<file path="config.mk">
export PLATFORM = ihp-sg13g2
export DESIGN_NAME = crc_append
export DESIGN_NICKNAME = d
export VERILOG_FILES = /design/src/rtl/crc_append.sv
export SDC_FILE = /design/constraint.sdc
export NUM_CORES = 1
export LEC_CHECK = 0
export BUFFER_PORTS_ARGS = -buffer_cell sg13g2_buf_4
export CAP_MARGIN = 20
export CORE_MARGIN = 30
export CORE_UTILIZATION = 40
export DETAILED_ROUTE_END_ITERATION = 6
export HOLD_SLACK_MARGIN = 0.03
export MAX_ROUTING_LAYER = Metal4
export PLACE_DENSITY = 0.63
export REMOVE_ABC_BUFFERS = 1
export SYNTH_ARGS = -nofsm -noshare
export SYNTH_HDL_FRONTEND = slang
export SYNTH_SLANG_ARGS = --single-unit
</file>
<file path="constraint.sdc">
create_clock -name clk -period 1 [get_ports clk]
set_input_delay 0.15 -clock clk [delete_from_list [all_inputs] [get_ports clk]]
set_output_delay 0.15 -clock clk [all_outputs]
set_load 0.02 [all_outputs]
</file>
<file path="src/rtl/crc_append.sv">
// crc_append: serial USB CRC5/CRC16 generator and appender feeding the bit stuffer.
// Define PID_CHECK_EN to add the pid_err output (PID check-nibble mismatch flag).
module crc_append #(
  parameter int PID_BITS = 8
) (
  input  logic       clk,
  input  logic       rst_b,
  input  logic       bstr_in,
  input  logic       bstr_in_ready,
  input  logic       pkt_start,
  input  logic       pkt_end,
  input  logic [1:0] crc_type,
  input  logic       stall_in,
  output logic       stall_out,
  output logic       bstr_out,
  output logic       bstr_out_ready,
  output logic       busy
`ifdef PID_CHECK_EN
  ,
  output logic       pid_err
`endif
);

  localparam int MAX_CNT = (PID_BITS > 16) ? PID_BITS : 16;
  localparam int CNT_W   = $clog2(MAX_CNT + 1);
  localparam logic [CNT_W-1:0] PID_LAST  = CNT_W'(PID_BITS);
  localparam logic [CNT_W-1:0] LEN_CRC5  = CNT_W'(5);
  localparam logic [CNT_W-1:0] LEN_CRC16 = CNT_W'(16);
  localparam logic [CNT_W-1:0] CNT_ONE   = CNT_W'(1);

  typedef enum logic [1:0] {
    IDLE    = 2'd0,
    PID     = 2'd1,
    DATA    = 2'd2,
    CRC_OUT = 2'd3
  } state_t;

  state_t           state, state_nxt;
  logic [15:0]      crc, crc_nxt;
  logic [1:0]       ctype, ctype_nxt;
  logic [CNT_W-1:0] bit_cnt, cnt_nxt;
  logic             out_bit, out_bit_nxt;
  logic             out_rdy, out_rdy_nxt;
  logic             busy_nxt;
  logic             accept;
  logic             crc_msb;

  // CRC5 lives in crc[4:0]; upper bits are kept zero so the register compares cleanly.
  function automatic logic [15:0] crc_step(input logic [15:0] c, input logic b,
                                           input logic [1:0] t);
    logic [15:0] r;
    logic        fb;
    r  = c;
    fb = 1'b0;
    case (t)
      2'b01: begin
        fb = b ^ c[4];
        r  = {11'd0, c[3:0], 1'b0} ^ (fb ? 16'h0005 : 16'h0000);
      end
      2'b10: begin
        fb = b ^ c[15];
        r  = {c[14:0], 1'b0} ^ (fb ? 16'h8005 : 16'h0000);
      end
      default: r = c;
    endcase
    return r;
  endfunction

  function automatic logic has_crc(input logic [1:0] t);
    return (t == 2'b01) || (t == 2'b10);
  endfunction

  assign stall_out      = stall_in | (state == CRC_OUT);
  assign accept         = bstr_in_ready & ~stall_out;
  assign crc_msb        = (ctype == 2'b01) ? crc[4] : crc[15];
  assign bstr_out       = out_bit;
  assign bstr_out_ready = out_rdy;

  always_ff @(posedge clk or negedge rst_b) begin
    if (!rst_b) begin
      state   <= IDLE;
      crc     <= 16'hFFFF;
      ctype   <= 2'b00;
      bit_cnt <= '0;
      out_bit <= 1'b0;
      out_rdy <= 1'b0;
      busy    <= 1'b0;
    end else begin
      state   <= state_nxt;
      crc     <= crc_nxt;
      ctype   <= ctype_nxt;
      bit_cnt <= cnt_nxt;
      out_bit <= out_bit_nxt;
      out_rdy <= out_rdy_nxt;
      busy    <= busy_nxt;
    end
  end

  always_comb begin
    state_nxt   = state;
    crc_nxt     = crc;
    ctype_nxt   = ctype;
    cnt_nxt     = bit_cnt;
    out_bit_nxt = out_bit;
    out_rdy_nxt = out_rdy;
    if (!stall_in) begin
      out_rdy_nxt = 1'b0;
      if (state == CRC_OUT) begin
        // bit_cnt counts down the remaining CRC bits
        out_bit_nxt = ~crc_msb;
        out_rdy_nxt = 1'b1;
        crc_nxt     = {crc[14:0], 1'b0};
        cnt_nxt     = bit_cnt - CNT_ONE;
        if (bit_cnt == CNT_ONE) begin
          state_nxt = IDLE;
        end
      end else if (accept) begin
        out_bit_nxt = bstr_in;
        out_rdy_nxt = 1'b1;
        if (pkt_start) begin
          ctype_nxt = crc_type;
          crc_nxt   = (crc_type == 2'b01) ? 16'h001F : 16'hFFFF;
          cnt_nxt   = CNT_ONE;
          state_nxt = (PID_BITS <= 1) ? DATA : PID;
        end else if (state == PID) begin
          cnt_nxt = bit_cnt + CNT_ONE;
          if (cnt_nxt == PID_LAST) begin
            state_nxt = DATA;
          end
        end else if (state == DATA) begin
          crc_nxt = crc_step(crc, bstr_in, ctype);
        end
        // pkt_end only matters inside a packet, including one starting on this bit
        if (pkt_end && (state_nxt != IDLE)) begin
          if (has_crc(ctype_nxt)) begin
            state_nxt = CRC_OUT;
            cnt_nxt   = (ctype_nxt == 2'b01) ? LEN_CRC5 : LEN_CRC16;
          end else begin
            state_nxt = IDLE;
          end
        end
      end
    end
    // busy stays up while the final bit of a packet is still on bstr_out
    busy_nxt = stall_in ? busy : ((state != IDLE) || (state_nxt != IDLE));
  end

`ifdef PID_CHECK_EN
  logic [7:0] pid_sr, pid_full;
  logic       pid_shift, pid_last, pid_bad;

  assign pid_full  = {bstr_in, pid_sr[7:1]};
  assign pid_shift = accept & (pkt_start | (state == PID));
  assign pid_last  = accept & ~pkt_start & (state == PID) & ((bit_cnt + CNT_ONE) == PID_LAST);
  assign pid_bad   = (pid_full[7:4] != ~pid_full[3:0]);

  always_ff @(posedge clk or negedge rst_b) begin
    if (!rst_b) begin
      pid_sr  <= 8'h00;
      pid_err <= 1'b0;
    end else begin
      if (pid_shift) begin
        pid_sr <= pid_full;
      end
      if (accept && pkt_start) begin
        pid_err <= 1'b0;
      end else if (pid_last && pid_bad) begin
        pid_err <= 1'b1;
      end
    end
  end
`endif

endmodule
</file>
# Word level (Yosys, flattened, before mapping)
# Cells that the tools add are included.
[totals]
ff_bits = 28
inputBits = 9
[op_classes]
reduce_logical = 12
n_mux = 37
add_sub_neg = 2
eq_ne = 11
bitwise_logic = 10
[ops]
columns = ["cell", "n"]
rows = [
  ["16-bit two-way mux", 7],
  ["5-bit two-way mux", 7],
  ["2-bit two-way mux", 16],
  ["16-bit case mux with 2 select lines", 1],
  ["16-bit XOR", 1],
  ["2-bit by 1-bit == test with 1-bit output, second input constant", 4],
  ["2-bit == test, second input constant", 4],
  ["2-bit nonzero test", 4],
  ["5-bit by 1-bit adder with 5-bit output, second input constant", 1],
  ["5-bit by 1-bit == test with 1-bit output, second input constant", 1],
  ["5-bit by 4-bit == test with 1-bit output, second input constant", 1],
  ["1-bit two-way mux", 5],
  ["5-bit AND reduction", 1],
  ["5-bit by 1-bit subtractor with 5-bit output, second input constant", 1],
  ["5-bit by 3-bit XOR with 5-bit output", 1],
  ["1-bit inverter", 4],
  ["4-bit nonzero test", 1],
  ["3-bit two-way mux", 1],
  ["3-bit != test, second input constant", 1],
  ["3-bit AND reduction", 1],
  ["3-bit nonzero test", 1],
  ["1-bit logical OR", 2],
  ["2-bit AND reduction", 1],
  ["1-bit XOR", 2],
  ["3 further kinds", 3],
]

# Longest topological paths before layout
# Gate-level depths: netlist of the first run.
[depth]
word_depth = 16
mapped_depth = 7
ltp_nobuf = 5

# Worst setup path after synthesis of the first run
# No wires, ideal clock.
[synth_path]
kind = "reg2reg"
from = "register state[0]"
to = "register crc[1]"
path_stages_with_launch = 6
required_time_ns = 0.873
path_buffers = 1
setup_ns = 0.127
t_arrival_ns = 0.915
period_less_slack_ns = 1.042
path_slack_ns = -0.042
path_cell_list = "dfrbpq_1 -> nand2_2 -> a221oi_1 -> nand2_2 -> buf_4 -> o21ai_1"
[synth_via]
elab_chain_cells = 6
word_cells_on_any_way = 12
cone_classes = "eq/ne (4); mux (1); bitwise (3); reduce/logical (4)"
[synth_lines]
columns = ["item", "line", "rtl"]
rows = [
  ["start, declared", "38", "state_t state, state_nxt;"],
  ["start signal, assigned", "89", "state <= state_nxt;"],
  ["2-bit == test", "73, 108", ""],
  ["1-bit bitwise OR", "73", "assign stall_out = stall_in | (state == CRC_OUT);"],
  ["1-bit inverter", "74", "assign accept = bstr_in_ready & ~stall_out;"],
  ["1-bit bitwise AND", "74", ""],
  ["2-bit nonzero test (no line)", "-", ""],
  ["5-bit AND reduction (no line)", "-", ""],
  ["end signal, assigned", "90", "crc <= crc_nxt;"],
  ["end, declared", "39", "logic [15:0] crc, crc_nxt;"],
]
# Parallel ways exist; a longest one is shown, timed or not.
# A chain may end at the register's enable or synchronous reset.

# Worst setup path after layout of the first run
[layout_path]
from = "register ctype[0]"
to = "register busy"
[layout_via]
elab_chain_cells = 13
word_cells_on_any_way = 14
cone_classes = "eq/ne (2); mux (9); reduce/logical (3)"
[layout_lines]
columns = ["item", "line", "rtl"]
rows = [
  ["start, declared", "40", "logic [1:0] ctype, ctype_nxt;"],
  ["start signal, assigned", "91", "ctype <= ctype_nxt;"],
  ["2-bit two-way mux (*)", "120", "if (pkt_start) begin"],
  ["2-bit two-way mux (*)", "117", "end else if (accept) begin"],
  ["2-bit two-way mux (*)", "108", "if (state == CRC_OUT) begin"],
  ["2-bit two-way mux (*)", "106", "if (!stall_in) begin"],
  ["2-bit by 1-bit == test with 1-bit output / 2-bit == test (equally long branches)", "70", "return (t == 2'b01) || (t == 2'b10);"],
  ["1-bit logical OR (*)", "70", ""],
  ["2-bit two-way mux (*)", "135", "if (has_crc(ctype_nxt)) begin"],
  ["2-bit two-way mux (*)", "134", "if (pkt_end && (state_nxt != IDLE)) begin"],
  ["2-bit two-way mux (*)", "117", ""],
  ["2-bit two-way mux (*)", "108", ""],
  ["2-bit two-way mux (*)", "106", ""],
  ["2-bit nonzero test (*)", "145", "busy_nxt = stall_in ? busy : ((state != IDLE) || (state_nxt != IDLE));"],
  ["1-bit logical OR (*)", "145", ""],
  ["end signal, assigned", "95", "busy <= busy_nxt;"],
  ["end, declared", "17", "output logic busy"],
]
# Every way passes the cells marked *; elsewhere a longest branch is shown, timed or not. The select of a mux whose other input is x is not followed.

==> metrics.cfg, run 1 <==
[setup_path]
rr_endpoint=busy$_DFFE_PN0N_
crit_path_max_fanout=3
path_class=reg2reg
crit_arrival_ps=1150
worstSetupEndpointType=flop
critPathLaunchType=flop
cp_data_required_time_ps=1080
rr_worst_depth=6
r2r-start=ctype[0]$_DFFE_PN0P_
r2r_slack_ps=-70

[floorplan]
ios=13
core_um2=7640
die_w_um=149
num_rows=23
taps=0
fp.dieArea_um2=22100
start_util_pct=41.0
die_h_um=149

[timing]
hold_viol=0
fin_crit_ps=1070
setup_violations=20
rsz0062_at_grt=yes
fin_ws_ps=-69.9
fmax_mhz=935
max_slew_margin_pct=91.3
min_period_over_period_pct=107
drv_fanout=0
slew_viol_final=0
worst_pin_slew_ps=218
finalClockSkew_ps=4.40
holdWs_ps=170

[job]
drv_cap=0

[power]
p_per_area_nw_per_um2=1160
p_leak_nw=252
max-vdd-ir-drop_mv=14.5

[synth]
synth_cell_types=28
synthesis.area_um2=3130
syn_avg_cell_area_um2=14.4
ys_seq_elements=28
synthCells=217
ys.flop_type=dfrbpq_1
ys_warn_count=1
seq_area_frac_synth_pct=43.8

[placed_design]
post-place-ws_ps=-108
place_congestion=0.587
dpl.hpwl_um=4880
port_buffers=12

[routing]
metal2_length_um=3290
drcViolationCount=0
avgRoutedWirePerCell_um=22.2
drt_iter0_drc=101
routed.top_layer=Metal4
vias_per_cell=6.05
metal4WireLength_um=188
drt_pass1_iterations=4
ant_nets=0
routed_wl_um=6330
route.metal3.wl_um=2850
dr_total_vias=1723

[clocking]
cts.reportedPaths.clkPinSlew_ps=50
cts_hold_buf=0
root_buffer=buf_4
tritoncts=done
htree_levels=2
clkLatencyLatePin_ps=200
numCtsBuffers=5
clock_path_buffers=2
cts.sinks=28

[global_route]
grt_pass1_vias=1725
gr-usage-all-layers_pct=5.35
grt_max_degree=9
grt_pass1_wl_um=9770
grt_overflow=0
antenna_found_initial=0

[final_layout]
antenna_cells=0
layout_commonest_cell=buf_1
fill_cells=462
drive_gt1_share_pct=18.6
nets=296
syn_to_final_growth_pct=24.5
layout_common_cells=buf_1, nand2_1, o21ai_1

[worst_hold_path]
hold_path.class=in2async

[status]
violations=negative setup slack
status=complete, but fails checks

==> worst max-delay path: stages, from the launching register on <==
cell      delay [ps]
dfrbpq_2         200
xor2_1           130
buf_1             90
mux2_1           120
o21ai_1          180
o21ai_1          120
mux2_1           120
==> worst max-delay path by stage <==
stage | slack (ps) | endpoint | cells past startpoint | start
detailed placement | -110 | crc[3]$_DFFE_PN1P_ | 6 | ctype[1]$_DFFE_PN0P_
global route | -140 | busy$_DFFE_PN0N_ | 6 | ctype[0]$_DFFE_PN0P_
finish | -70 | busy$_DFFE_PN0N_ | 6 | ctype[0]$_DFFE_PN0P_
floorplan | -270 | crc[2]$_DFFE_PN1P_ | 5 | state[0]$_DFF_PN0_
CTS | -60 | crc[3]$_DFFE_PN1P_ | 7 | ctype[1]$_DFFE_PN0P_
global placement | -70 | crc[2]$_DFFE_PN1P_ | 6 | ctype[1]$_DFFE_PN0P_
==> cells by family (layout without fill, tap and decap cells) <==
| logic type | count (synthesis) | after routing | synth area share (%) |
|---|---|---|---|
| muxes | 7 | 7 | 4.05 |
| DFF | 28 | 28 | 43.8 |
| AOI/OAI and AO/OA | 58 | 58 | 18.5 |
| and+or+nand+nor | 99 | 99 | 26.7 |
| buffers and inverters | 19 | 87 | 4.23 |
| xor gates and xnor gates | 6 | 6 | 2.78 |
==> timing repair <==
action,4_1_cts,5_1_grt
endpoints found under the setup margin,23,25
pin swaps,9,25
setup buffers,6,4
resized for setup,8,14
==> cell usage after synthesis, types with 2 or more instances <==
cell type	n	area, um2
a21o_1	8	102
nand2_1	32	232
xnor2_1	4	58.1
nand3_1	6	54.4
nand2b_1	8	72.6
nand2_2	2	21.8
a21oi_1	11	99.8
nor2_1	22	160
dfrbpq_1	28	1370
nor2b_1	7	63.5
mux2_1	7	127
nor4_1	2	21.8
a221oi_1	2	29.0
buf_1	9	65.3
o21ai_1	30	272
xor2_1	2	29.0
inv_1	8	43.5
or2_1	4	36.3
and2_1	3	27.2
nand4_1	6	65.3
a22oi_1	7	75.9
nor3_1	3	27.2
==> sequential cells by signal, indices dropped and copies added, names as in the netlist <==
| register | flops |
|---|---|
| ctype | 2 |
| state | 2 |
| bstr_out | 1 |
| bstr_out_ready | 1 |
| bit_cnt | 5 |
| busy | 1 |
| crc | 16 |
==> power breakdown <==
group	switching (mW)	internal [mW]	total (mW)
clock	0.239	0.185	0.424
sequential	0.200	2.18	2.38
combinational	0.894	0.826	1.72
total	1.33	3.19	4.53
==> through the flow <==
| step | area, um2 | setup TNS [ps] | instances | power (mW) | utilization, % |
|---|---|---|---|---|---|
| 2_1_floorplan | 3040 | -4300 | 206 | 3.30 | - |
| 3_3_place_gp | 3670 | -859 | 272 | 3.92 | 48.1 |
| 3_5_place_dp | 3670 | -1630 | 272 | 3.94 | 48.1 |
| 4_1_cts | 3820 | -723 | 282 | 4.45 | 50.0 |
| 5_1_grt | 3900 | -2240 | 285 | 4.80 | 51.1 |
| 6_report | 3900 | -774 | 285 | 4.53 | 51.1 |
==> final cells by class <==
type / count / area [um2] / share of cell area, %
Clock buffer: 5 / 72.6 / 1.86
Timing Repair Buffer: 74 / 729 / 18.7
Inverter: 8 / 43.5 / 1.12
Multi-Input combinational cell: 170 / 1670 / 42.9
Sequential cell: 28 / 1380 / 35.4
==> routing by layer <==
layer	vias to the layer above	track usage (%)
Metal2	786	9.36
Metal4	0	0
Metal3	28	6.40
Metal5	-	-
Metal1	909	-
(Power assumes the default switching activity.)
==> run 2: changes to the inputs <==
- ABC_AREA: default -> 1
==> metrics.cfg, run 2 <==
[floorplan]
core_um2=7110
die_h_um=146
taps=0
start_util_pct=41.7
fp.dieArea_um2=21300
ios=13
die_w_um=146
num_rows=22

[global_route]
grt_pass1_wl_um=9400
grt_max_degree=9
grt_overflow=0
grt_pass1_vias=1682
gr-usage-all-layers_pct=5.15
antenna_found_initial=0

[timing]
setup_violations=24
fmax_mhz=911
worst_pin_slew_ps=204
fin_ws_ps=-97.1
holdWs_ps=148
fin_setup_tns_ps=-1470
slew_viol_final=0
finalClockSkew_ps=9.31
fin_crit_ps=1100
rsz0062_at_grt=yes
min_period_over_period_pct=110
drv_fanout=0
max_slew_margin_pct=91.9
hold_viol=0

[synth]
synth_top_cell_by_area=dfrbpq_1
synth_area_leaders=dfrbpq_1, o21ai_1, nand2_1
synth_common_cells=o21ai_1, nand2_1, inv_1
synth_top_cell_area_share_pct=46.3
ys_seq_elements=28
synthesis.area_um2=2960
ys_warn_count=1
synthCells=221
seq_area_frac_synth_pct=46.3
synth_cell_types=23
syn_avg_cell_area_um2=13.4
yosysMostFrequentCell=o21ai_1
ys.flop_type=dfrbpq_1

[placed_design]
port_buffers=12
place_congestion=0.569
place_inst=291
place_area_um2=3580
dpl.hpwl_um=4400
post-place-ws_ps=-96.8

[final_layout]
antenna_cells=0
postLayoutCellArea_um2=3960
nets=321
stdcell_count=310
syn_to_final_growth_pct=33.9
layout_common_cells=buf_1, o21ai_1, inv_1
largestRegisters=crc (16), bit_cnt (5)
layout_commonest_cell=buf_1
final_util_pct=55.8
drive_gt1_share_pct=24.8
largest_register_ff_count=16
top_register=crc

[clocking]
tritoncts=done
clock_path_buffers=2
clkLatencyLatePin_ps=200
htree_levels=2
root_buffer=buf_4
cts.sinks=28
cts_hold_buf=0
numCtsBuffers=5
cts.reportedPaths.clkPinSlew_ps=60

[power]
internal-power_mw=3.09
max-vdd-ir-drop_mv=8.00
power_frac_seq_pct=53.3
total_power_mw=4.41
p_comb_share_pct=36.9
pwr-share-clk_pct=9.8
sw_frac_of_total_pct=30.0
p_per_area_nw_per_um2=1110
switchingPower_mw=1.32
p_leak_nw=215

[setup_path]
cp_data_required_time_ps=1080
crit_path_max_fanout=4
path_class=reg2reg
rr_worst_depth=8
r2r-start=state[0]$_DFF_PN0_
rr_endpoint=bit_cnt[4]$_DFFE_PN0P_
worstSetupEndpointType=flop
crit_arrival_ps=1170
endpoint=bit_cnt[4]$_DFFE_PN0P_
critPathLaunchType=flop
startpoint=state[0]$_DFF_PN0_
r2r_slack_ps=-100

[status]
violations=negative setup slack
status=complete, but fails checks

[routing]
dr_total_vias=1659
drt_pass1_iterations=4
ant_nets=0
drcViolationCount=0
drt_iter0_drc=110
vias_per_cell=5.35
avgRoutedWirePerCell_um=19.2
routed_wl_um=5940

[worst_hold_path]
worstHoldStart=stall_in
hold_path.class=in2reg

[job]
drv_cap=0

==> run 2: cell types whose count changed after synthesis, sizes merged, moves of 3 or more <==
cell / change
nor3: +6
buf: -8
nor2b: -6
inv: +30
a21o: -5
nand2: +8
nand2b: -5
mux2: -7
a22oi: -4
nand4: -5
xnor2: +3
o21ai: +12
or2: -4
==> run 2: cell families after synthesis <==
| family | count (synthesis) | share of synthesized area, % |
|---|---|---|
| xor gates and xnor gates | 7 | 3.43 |
| AOI/OAI and AO/OA | 59 | 18.6 |
| DFF | 28 | 46.3 |
| buffers and inverters | 41 | 8.76 |
| and+or+nand+nor | 86 | 22.9 |
==> run 2: critical path, cell delays in order, from the launching register on <==
cell and delay (ps):
dfrbpq_2 210, buf_1 100, inv_1 60, nor2_2 110
nand4_1 170, xnor2_1 140, o21ai_1 90, nand2_1 60
o21ai_1 40
==> run 2: repair_timing <==
action / 4_1_cts / 5_1_grt
endpoints found under the setup margin: 25 / 28
gates resized for setup: 22 / 29
setup buffers: 13 / 7
pin swaps: 4 / 12
==> run 2: area by class of cell <==
type                            count  area [um2]
Clock buffer                        5        72.6
Fill cell                         426        3140
Inverter                           38         234
Multi-Input combinational cell    152        1460
Sequential cell                    28        1380
Timing Repair Buffer               87         822
==> run 2: power by group through the flow <==
stage,Combinational (mW),Clock [mW],Sequential [mW]
finish,1.63,0.432,2.35
global route,1.81,0.474,2.38
CTS,1.50,0.441,2.35
detailed placement,1.37,0,2.36
global placement,1.34,0,2.35
floorplan,0.806,0,2.35
==> run 2: how the worst min path moves through the flow <==
stage / slack [ps] / to / cells past startpoint
final: 150 / bstr_out_ready$_DFFE_PN0N_ / 2
after floorplan: 250 / bit_cnt[0]$_DFFE_PN0P_ / 0
after detailed placement: 280 / crc[4]$_DFFE_PN1P_ / 2
after global routing: 150 / busy$_DFFE_PN0N_ / 1
after CTS: 140 / bstr_out_ready$_DFFE_PN0N_ / 2
after global placement: 280 / crc[4]$_DFFE_PN1P_ / 2
==> run 2: per-layer routing <==
| metal | vias up | track usage, % | wire length, um | share of wire, % |
|---|---|---|---|---|
| Metal3 | 23 | 5.40 | 2400 | 40 |
| Metal1 | 919 | - | - | - |
| Metal5 | - | - | 0 | 0 |
| Metal4 | 0 | 0 | 113 | 1.9 |
| Metal2 | 717 | 9.97 | 3430 | 58 |
